File: config.mk
export PLATFORM = ihp-sg13g2
export DESIGN_NAME = gate_controller_param
export DESIGN_NICKNAME = d
export VERILOG_FILES = /design/src/rtl/gate_controller_param.sv
export SDC_FILE = /design/constraint.sdc
export NUM_CORES = 1
export LEC_CHECK = 0
export BUFFER_PORTS_ARGS = -buffer_cell sg13g2_buf_2
export CORE_MARGIN = 24
export CORE_UTILIZATION = 49
export DETAILED_ROUTE_END_ITERATION = 8
export HOLD_SLACK_MARGIN = 0.05
export PLACE_DENSITY = 0.8
export SLEW_MARGIN = 20
export SYNTH_ARGS = -nofsm -noshare
export SYNTH_HDL_FRONTEND = slang
export SYNTH_SLANG_ARGS = --single-unit
File: constraint.sdc
create_clock -name clk -period 1.5 [get_ports clk]
set_input_delay 0.375 -clock clk [delete_from_list [all_inputs] [get_ports clk]]
set_output_delay 0.375 -clock clk [all_outputs]
set_load 0.01 [all_outputs]
File: src/rtl/gate_controller_param.sv
// Parametrised parking-gate controller.
// A vehicle at the arrival sensor (s01) opens a PIN session. A correct PIN opens
// the gate and the passage sensor (s02) confirms the vehicle went through. Too many
// wrong PINs raise wrong_pin_alarm. Both sensors active together (tailgating)
// raise lock_alarm. The vehicle counter wraps around. Every output is registered,
// so a change in state shows on the outputs right after the clock edge that causes it.
module gate_controller_param #(
    parameter int PIN_W        = 16,
    parameter int MAX_TRIES    = 3,
    parameter int OPEN_TIMEOUT = 32,
    parameter int CNT_W        = 8,
    parameter int TRY_W        = 2
) (
    input  logic             clk,
    input  logic             rst,
    input  logic             s01,
    input  logic             s02,
    input  logic             pin_valid,
    input  logic [PIN_W-1:0] pin,
    input  logic [PIN_W-1:0] rghtpss,
    output logic             gate,
    output logic             wrong_pin_alarm,
    output logic             lock_alarm,
    output logic [TRY_W-1:0] try_cnt,
    output logic [CNT_W-1:0] vehicle_cnt,
    output logic [2:0]       state
);

    // The open-gate timer counts from 0 up to OPEN_TIMEOUT-1.
    localparam int TIMER_W = $clog2(OPEN_TIMEOUT);

    localparam logic [TIMER_W-1:0] TIMER_LAST = TIMER_W'(OPEN_TIMEOUT - 1);
    localparam logic [TRY_W-1:0]   TRY_LIMIT  = TRY_W'(MAX_TRIES);

    // The encoding is fixed because the state code is visible on the debug port.
    typedef enum logic [2:0] {
        IDLE     = 3'd0,
        WAIT_PIN = 3'd1,
        OPEN     = 3'd2,
        PASS     = 3'd3,
        ALARM    = 3'd4,
        LOCK     = 3'd5
    } state_t;

    state_t             state_q, state_d;
    logic [TRY_W-1:0]   try_q, try_d;
    logic [CNT_W-1:0]   vehicle_q, vehicle_d;
    logic [TIMER_W-1:0] timer_q, timer_d;
    logic               gate_q, gate_d;
    logic               wrong_q, wrong_d;
    logic               lock_q, lock_d;

    // A PIN counts as correct only when every bit matches. No mask is applied.
    logic               pin_ok;
    logic [TRY_W-1:0]   try_inc;

    assign pin_ok  = (pin == rghtpss);
    assign try_inc = try_q + TRY_W'(1);

    // Next-state, counter and registered-output logic.
    always_comb begin
        // NOTE: every variable gets a default before the case statement. A path
        // that leaves a variable unassigned would infer a latch.
        state_d   = state_q;
        try_d     = try_q;
        vehicle_d = vehicle_q;
        timer_d   = timer_q;

        unique case (state_q)
            IDLE: begin
                // PIN strobes have no effect until a vehicle is present.
                if (s01) begin
                    state_d = WAIT_PIN;
                end
            end

            WAIT_PIN: begin
                // A PIN entry wins over the vehicle leaving in the same cycle.
                if (pin_valid) begin
                    if (pin_ok) begin
                        state_d = OPEN;
                        try_d   = '0;
                        timer_d = '0;
                    end else begin
                        try_d = try_inc;
                        if (try_inc == TRY_LIMIT) begin
                            state_d = ALARM;
                        end
                    end
                end else if (!s01) begin
                    state_d = IDLE;
                    try_d   = '0;
                end
            end

            OPEN: begin
                timer_d = timer_q + TIMER_W'(1);
                if (s01 && s02) begin
                    state_d = LOCK;
                end else if (s02) begin
                    // A passage seen on the last timer cycle still counts.
                    state_d = PASS;
                end else if (timer_q == TIMER_LAST) begin
                    state_d = IDLE;
                end
            end

            PASS: begin
                if (s01 && s02) begin
                    state_d = LOCK;
                end else if (!s02) begin
                    state_d   = IDLE;
                    vehicle_d = vehicle_q + CNT_W'(1);
                end
            end

            ALARM: begin
                // Wrong PINs are ignored here and try_cnt stays at the limit.
                if (pin_valid && pin_ok) begin
                    state_d = IDLE;
                    try_d   = '0;
                end
            end

            LOCK: begin
                // The sensors are ignored. Only a correct PIN releases the lock.
                if (pin_valid && pin_ok) begin
                    state_d = IDLE;
                end
            end

            default: begin
                // Codes 6 and 7 are unused. Recover to a clean idle session.
                state_d = IDLE;
                try_d   = '0;
            end
        endcase

        // The outputs are decoded from the next state and then registered (Moore).
        gate_d  = (state_d == OPEN) || (state_d == PASS);
        wrong_d = (state_d == ALARM);
        lock_d  = (state_d == LOCK);
    end

    // State, counters and output flops. An asynchronous reset returns all of them to 0.
    always_ff @(posedge clk or negedge rst) begin
        if (!rst) begin
            state_q   <= IDLE;
            try_q     <= '0;
            vehicle_q <= '0;
            timer_q   <= '0;
            gate_q    <= 1'b0;
            wrong_q   <= 1'b0;
            lock_q    <= 1'b0;
        end else begin
            // NOTE: sequential state uses non-blocking assignments, so every
            // flop samples the values from before the edge.
            state_q   <= state_d;
            try_q     <= try_d;
            vehicle_q <= vehicle_d;
            timer_q   <= timer_d;
            gate_q    <= gate_d;
            wrong_q   <= wrong_d;
            lock_q    <= lock_d;
        end
    end

    assign gate            = gate_q;
    assign wrong_pin_alarm = wrong_q;
    assign lock_alarm      = lock_q;
    assign try_cnt         = try_q;
    assign vehicle_cnt     = vehicle_q;
    assign state           = state_q;

endmodule

==> results.yml, run 1 <==
route:
  viasPerCell: 5.65
  finalWirelength_um: 4870
  drt_first_iter_violations: 76
  wl_per_cell_um: 25.0
  vias: 1101
  ant_nets: 0
  remaining_drc_errors: 0
  dr.pass1.iters: 4
clock_network:
  path_clk_slew_ns: 0.06
  h-tree-depth: 2
  cts_resized: 0
  cts_root_buf: "buf_2"
  numCtsBuffers: 5
  postCtsSetupBuffers: 0
  ctsHoldBuffers: 0
  cts_tree: "built"
  clock_sinks: 20
  clock_path_buffers: 2
  clk_latency_ns: 0.19
timing:
  rsz0062_at_grt: "false"
  fmax_ghz: 0.829
  final_max_slew_viol_count: 0
  finalHoldViolCount: 0
  worst_pin_slew_ns: 0.226
  hold_slack_ns: 0.290
  drv_fanout: 0
  setup_viol: 0
  fin_crit_sh_pct: 80.5
  fin_setup_tns_ns: 0
  fin_skew_ns: 0.00925
  post-route-min-period_ns: 1.21
  relSlewSlack_pct: 91.0
critical_path:
  cpLargestDelayFamily: "simple AND/OR/NAND/NOR gates"
  crit_chain: "buf_2 > xor2_1 > nor4_1 > nand4_1 > buf_2 > a221oi_1 > inv_1"
  cp-start-kind: "input port"
  crit_path_top_delay_cell: "nand4_1"
  cpPeakStageDelay_ns: 0.20
  worstPathRequired_ns: 1.58
  r2r_setup_slack_ns: 0.37
  cpMostUsedCell: "buf_2"
  cp.buffers_inverters: 3
  path_max_fanout: 8
  crit_arrival_ns: 1.29
  worstSetupEndpointType: "flip-flop"
  crit_type: "input port to flip-flop"
finish:
  multi_input_area_um2: 1090
  fillers: 210
  drive_gt1_share_pct: 30.8
  antenna_cells: 0
  area_growth_pct: 24.2
  final-seq-area_um2: 980
  nets: 234
synth:
  synth_warnings: 1
  synth_top_area_share_pct: 45.3
  synth_area_um2: 2160
  ys_seq_area_share_pct: 45.3
  synth_common_cells: "dfrbpq_1, xor2_1, o21ai_1, nand2_1, inv_1"
  syn_area_per_cell_um2: 16.0
  synth_ff_type: "dfrbpq_1"
  synth_cell_types: 27
  synth_top_cell_by_area: "dfrbpq_1"
  synth_area_leaders: "dfrbpq_1, xor2_1, o21ai_1, nand2_1, xnor2_1"
  synthCells: 135
  yosysMostFrequentCell: "dfrbpq_1"
  syn_nets: 172
  synth_seq_cells: 20
hold_path:
  hp-class: "flip-flop to flip-flop"
global_route:
  track_usage_pct: 5.27
  grt_pass1_wl_um: 7350
  antenna_found_initial: 0
  grt_max_degree: 9
  grt-ovfl-total: 0
  grt_pass1_vias: 1123
die:
  rows: 16
  tap_cells: 0
  dieArea_um2: 13100
  initial_utilization_pct: 54.0
  pin_count: 53
  fp.dieH_um: 114
  coreArea_um2: 4010
  die_w_um: 114
power:
  power_density_nw_per_um2: 479
  p_leak_nw: 98.0
  comb_power_share_pct: 25.1
  p_int_mw: 0.992
  clkPwrFrac_pct: 13.2
  switchingPower_mw: 0.293
  seq_power_share_pct: 61.7
  switching_share_pct: 22.8
  vdd_drop_max_mv: 5.31
placement:
  dp.final_hpwl_um: 4160
  place.gp.congestion: 0.591
  port-buffer-count: 52
run:
  cap_violations: 0
status:
  status: "finished clean"
==> flip-flops by register name (all words and copies together), names as in the netlist <==
signal	flops
state	3
lock_alarm	1
wrong_pin_alarm	1
vehicle_cnt	8
timer_q	5
try_cnt	2
==> worst register-to-register path: cells and delay by family (launching register included) <==
family           cells  stage delay [ns]
AND/OR/NAND/NOR      4             0.71
flip-flops           1             0.19
XOR/XNOR             1             0.11
==> placed cells by master (no fill, tap or decap), drive strengths merged <==
cell type	netlist	layout
nor2	7	7
nand3b	2	2
and2	2	2
inv	8	8
or2	2	2
nand2b	3	3
a21o	2	2
and4	3	3
a21oi	3	3
nor3	5	5
xnor2	6	6
nand3	4	4
nor4	4	4
nor2b	6	6
nand2	13	13
xor2	18	18
dfrbpq	20	20
or3	1	1
o21ai	16	16
nand4	2	2
buf	4	64
a221oi	1	1
a22oi	3	3
==> power by group through the flow <==
| stage | Clock, mW | Sequential [mW] | Combinational [mW] |
|---|---|---|---|
| 6_report | 0.169 | 0.794 | 0.323 |
| 5_1_grt | 0.191 | 0.798 | 0.362 |
| 4_1_cts | 0.174 | 0.793 | 0.324 |
| 3_5_place_dp | 0 | 0.804 | 0.325 |
| 3_3_place_gp | 0 | 0.804 | 0.312 |
| 2_1_floorplan | 0 | 0.814 | 0.184 |
==> routing by layer <==
layer   part of all wire (%)  wire [µm]  GRT usage [%]
Metal2                    55       2670           13.6
Metal3                    44       2130           8.11
Metal4                   1.3         64              0
Metal5                     0          0              0
==> through the flow <==
stage | cells | cell area [µm²] | setup slack (ns) | utilization (%) | power, mW
global placement | 190 | 2640 | 0.131 | 65.9 | 1.12
floorplan | 135 | 2160 | 0.291 | - | 0.998
CTS | 195 | 2690 | 0.303 | 67.0 | 1.29
global route | 195 | 2690 | 0.215 | 67.0 | 1.35
finish | 195 | 2690 | 0.293 | 67.0 | 1.29
detailed placement | 190 | 2640 | 0.0973 | 65.9 | 1.13
==> logic make-up after synthesis <==
family / after synthesis / synth area share [%]
simple gates: 54 / 23.1
buf+inv: 12 / 4.19
xor+xnor: 24 / 16.1
flops: 20 / 45.3
compound gates: 25 / 11.3
==> final cells by class <==
class,count,area share [%]
Timing Repair Buffer,59,19.5
Sequential cell,20,36.5
Multi-Input combinational cell,103,40.7
Inverter,8,1.62
Clock buffer,5,1.69
==> path summary, 6_finish.rpt <==
path | start | to | cells after the start
worst max-delay path | pin[15] | state[0] | 7
worst min-delay path | vehicle_cnt[7] | vehicle_cnt[7] | 1
worst max register to register | state[0] | vehicle_cnt[7] | 5
worst min register to register | vehicle_cnt[7] | vehicle_cnt[7] | 1
max in group asynchronous | rst | state[1] | 2
min in group asynchronous | rst | vehicle_cnt[2] | 1
Power figures use the tool's default switching activity.
==> run 2: changes to the inputs <==
CORE_UTILIZATION = 45   (was 49)
PLACE_DENSITY = 0.78   (was 0.8)
clock period = 1 ns   (was 1.5 ns; I/O delays follow)
==> results.yml, run 2 (synthesized netlist as in run 1, its figures left out) <==
status:
  violations: "setup timing"
  status: "finished, violations left"
clock_network:
  numCtsBuffers: 5
  ctsHoldBuffers: 0
  cts_tree: "built"
  clock_sinks: 20
  h-tree-depth: 2
  clock_path_buffers: 2
  clk_latency_ns: 0.19
  path_clk_slew_ns: 0.06
  cts_root_buf: "buf_2"
finish:
  stdcell_area_um2: 3020
  drive_gt1_share_pct: 37.1
  fillers: 211
  largest_reg_flops: 8
  antenna_cells: 0
  mostFrequentLayoutCells: "buf_2, dfrbpq_1, xor2_1, buf_1, o21ai_1"
  final_common_cell: "buf_2"
  nets: 249
  utilization_pct: 68.0
  area_growth_pct: 39.7
  stdcell_count: 213
hold_path:
  hold_start: "s01"
  hp-class: "input port to flip-flop"
  worstHoldPathCells: 3
  min_to: "state[2]"
critical_path:
  cp.depth: 5
  cpMostUsedCell: "and4_1"
  worstPathRequired_ns: 1.07
  rr_worst_depth: 5
  crit_arrival_ns: 1.08
  critPathLaunch: "state[1]"
  cp-start-kind: "flip-flop"
  crit_chain: "nor2b_2 > and4_1 > and4_1 > nand3_1 > xnor2_1"
  crit_type: "flip-flop to flip-flop"
  r2r_setup_slack_ns: -0.005
  path_max_fanout: 3
  cp.buffers_inverters: 0
  crit_path_top_delay_cell: "dfrbpq_2"
  rr_startpoint: "state[1]"
  worstSetupEndpointType: "flip-flop"
  cpPeakStageDelay_ns: 0.20
  worstReg2RegEnd: "vehicle_cnt[7]"
  cpLargestDelayFamily: "simple AND/OR/NAND/NOR gates"
route:
  viasPerCell: 5.63
  ant_nets: 0
  vias: 1199
  remaining_drc_errors: 0
  dr.pass1.iters: 4
  drt_first_iter_violations: 76
  wl_per_cell_um: 25.8
  finalWirelength_um: 5500
placement:
  place_ws_ns: -0.229
  port-buffer-count: 52
  dp.final_hpwl_um: 4390
  place.gp.congestion: 0.560
  placedCellCount: 200
  placed_cell_area_um2: 2730
timing:
  fin_crit_sh_pct: 100
  relSlewSlack_pct: 92.6
  final_max_slew_viol_count: 0
  rsz0062_at_grt: "true"
  setup_ws_ns: -0.00474
  fmax_ghz: 0.995
  fin_setup_tns_ns: -0.00474
  setup_viol: 1
  finalHoldViolCount: 0
  fin_skew_ns: 0.00473
  drv_fanout: 0
  post-route-min-period_ns: 1.00
  worst_pin_slew_ns: 0.186
  hold_slack_ns: 0.268
die:
  dieArea_um2: 13800
  tap_cells: 0
  fp.dieH_um: 117
  rows: 17
  pin_count: 53
  die_w_um: 117
  coreArea_um2: 4440
  initial_utilization_pct: 48.7
global_route:
  grt_max_degree: 9
  antenna_found_initial: 0
  grt_pass1_wl_um: 8070
  grt-ovfl-total: 0
  grt_pass1_vias: 1226
  track_usage_pct: 5.29
power:
  p_total_mw: 2.08
  p_leak_nw: 111
  power_density_nw_per_um2: 688
  vdd_drop_max_mv: 6.12
run:
  cap_violations: 0
-- run 2: cell count changes in the layout (fill, tap and decap cells not counted), moves of 2 or more --
cell	delta
buf_8	+5
nor4_2	+4
nor4_1	-4
nor2b_2	+2
nor2_1	-3
nor2_2	+3
nor2b_1	-2
buf_1	+12
-- run 2: area by class of cell --
class | count | area (µm²) | share of cell area, %
inverter | 8 | 43.5 | 1.44
clock buffer | 8 | 67.1 | 2.22
multi-input combinational | 103 | 1170 | 38.7
timing repair buffer | 74 | 758 | 25.1
sequential | 20 | 982 | 32.5
-- run 2: worst min-delay path, cell delays in order --
cell and delay (ns):
buf_2 0.08, nand3_1 0.05, o21ai_1 0.05
-- run 2: power by group --
part / internal [mW] / switching (mW) / total, mW
Clock: 0.133 / 0.165 / 0.298
Combinational: 0.297 / 0.295 / 0.592
Sequential: 1.15 / 0.0379 / 1.19
-- run 2: metal layers --
| metal | up-vias | wire [µm] | part of all wire (%) | global-route usage, % |
|---|---|---|---|---|
| Metal1 | 630 | - | - | - |
| Metal2 | 528 | 2990 | 54 | 13.1 |
| Metal3 | 41 | 2300 | 42 | 8.38 |
| Metal4 | 0 | 208 | 3.8 | 0.202 |
| Metal5 | - | 0 | 0 | 0 |
-- run 2: how the worst max path moves through the flow --
stage,to,slack (ns)
2_1_floorplan,vehicle_cnt[7],-0.09
3_3_place_gp,state[1],-0.20
3_5_place_dp,state[1],-0.23
4_1_cts,vehicle_cnt[7],-0.02
5_1_grt,state[1],-0.06
6_report,vehicle_cnt[7],-0.005
-- run 2: repair_timing --
action                                 CTS  global route
setup endpoints to repair                5            14
endpoints found under the hold margin    0             0
pin swaps                                1             5
setup buffers                            0             5
resized for setup                        3            19
==> run 3: changes to the inputs <==
CTS_BUF_LIST = sg13g2_buf_16   (was unset)
==> results.yml, run 3 (synthesized netlist as in run 1, its figures left out) <==
status:
  status: "finished, violations left"
  violations: "setup timing"
clock_network:
  clk_latency_ns: 0.13
  ctsHoldBuffers: 0
  clock_path_buffers: 2
  h-tree-depth: 2
  numCtsBuffers: 5
  clock_sinks: 20
  path_clk_slew_ns: 0.02
  cts_root_buf: "buf_16"
  cts_tree: "built"
route:
  finalWirelength_um: 5380
  remaining_drc_errors: 0
  vias: 1205
  drt_first_iter_violations: 124
  wl_per_cell_um: 25.6
  dr.pass1.iters: 4
  viasPerCell: 5.74
  ant_nets: 0
placement:
  place.gp.congestion: 0.560
  port-buffer-count: 52
  place_ws_ns: -0.229
  dp.final_hpwl_um: 4390
  placed_cell_area_um2: 2730
finish:
  mostFrequentLayoutCells: "buf_2, dfrbpq_1, xor2_1"
  area_growth_pct: 42.4
  drive_gt1_share_pct: 33.3
  nets: 246
  fillers: 200
  largest_reg_flops: 8
  antenna_cells: 0
  stdcell_area_um2: 3080
  utilization_pct: 69.3
  final_common_cell: "buf_2"
die:
  initial_utilization_pct: 48.7
  rows: 17
  dieArea_um2: 13800
  fp.dieH_um: 117
  pin_count: 53
  tap_cells: 0
  die_w_um: 117
  coreArea_um2: 4440
critical_path:
  cpPeakStageDelay_ns: 0.15
  path_max_fanout: 7
  crit_chain: "buf_8 > xor2_1 > nor4_2 > nand4_1 > buf_4 > nor2_2 > a21o_1"
  worstPathRequired_ns: 1.02
  r2r_setup_slack_ns: 0
  worstSetupEndpointType: "flip-flop"
  crit_arrival_ns: 1.05
  crit_type: "input port to flip-flop"
  crit_path_top_delay_cell: "nor4_2"
  cp-start-kind: "input port"
global_route:
  grt-ovfl-total: 0
  grt_pass1_vias: 1253
  antenna_found_initial: 0
  grt_pass1_wl_um: 8340
  track_usage_pct: 5.48
  grt_max_degree: 9
timing:
  final_max_slew_viol_count: 0
  setup_ws_ns: -0.0374
  fin_crit_sh_pct: 104
  setup_viol: 11
  hold_slack_ns: 0.287
  worst_pin_slew_ns: 0.187
  fin_skew_ns: 0.00133
  relSlewSlack_pct: 92.5
  fmax_ghz: 0.964
  finalHoldViolCount: 0
  post-route-min-period_ns: 1.04
  rsz0062_at_grt: "true"
  drv_fanout: 0
  fin_setup_tns_ns: -0.245
hold_path:
  hp-class: "flip-flop to flip-flop"
power:
  p_leak_nw: 112
  power_density_nw_per_um2: 889
  vdd_drop_max_mv: 11.0
run:
  cap_violations: 0
run 3: cell count changes in the layout (fill, tap and decap cells not counted), moves of 2 or more:
cell	change
buf_2	-6
inv_1	+3
buf_8	-2
buf_1	-2
buf_16	+4
run 3: final timing paths:
check	start	end	cells after the start
worst max-delay path	pin[0]	state[1]	7
worst min-delay path	vehicle_cnt[1]	vehicle_cnt[1]	1
worst max register to register	state[1]	vehicle_cnt[7]	5
worst min register to register	vehicle_cnt[1]	vehicle_cnt[1]	1
max in group asynchronous	rst	state[0]	2
min in group asynchronous	rst	vehicle_cnt[7]	1
run 3: what timing repair did:
| action | 4_1_cts | 5_1_grt |
|---|---|---|
| setup endpoints to repair | 10 | 15 |
| gates resized for setup | 6 | 3 |
| pin swaps | 6 | 4 |
| setup buffers | 1 | 1 |
run 3: worst max-delay path: cells and delay by family:
| kind | cells | cell delay (ns) |
|---|---|---|
| AO/OA/AOI/OAI | 1 | 0.10 |
| XOR/XNOR | 1 | 0.11 |
| buffers and inverters | 2 | 0.18 |
| AND/OR/NAND/NOR | 3 | 0.42 |
run 3: power by group:
group | internal, mW | switching, mW
registers | 1.16 | 0.0362
logic | 0.267 | 0.278
clock network | 0.736 | 0.256
run 3: metrics by stage:
stage | std cells | power, mW
floorplan | 135 | 1.50
detailed placement | 200 | 1.73
global route | 210 | 2.84
global placement | 200 | 1.71
CTS | 209 | 2.74
finish | 210 | 2.74
run 3: layer usage:
| layer | up-vias | GRT usage (%) | wire length, µm |
|---|---|---|---|
| Metal1 | 625 | - | - |
| Metal2 | 537 | 14.3 | 2940 |
| Metal3 | 43 | 8.33 | 2280 |
| Metal4 | 0 | 0 | 154 |
| Metal5 | - | 0 | 0 |
run 3: layout make-up:
class	count	area (µm²)	area share (%)
clock inverter	3	16.3	0.530
sequential	20	982	31.9
inverter	8	43.5	1.41
timing repair buffer	71	664	21.6
multi-input combinational	103	1150	37.2
clock buffer	5	227	7.37
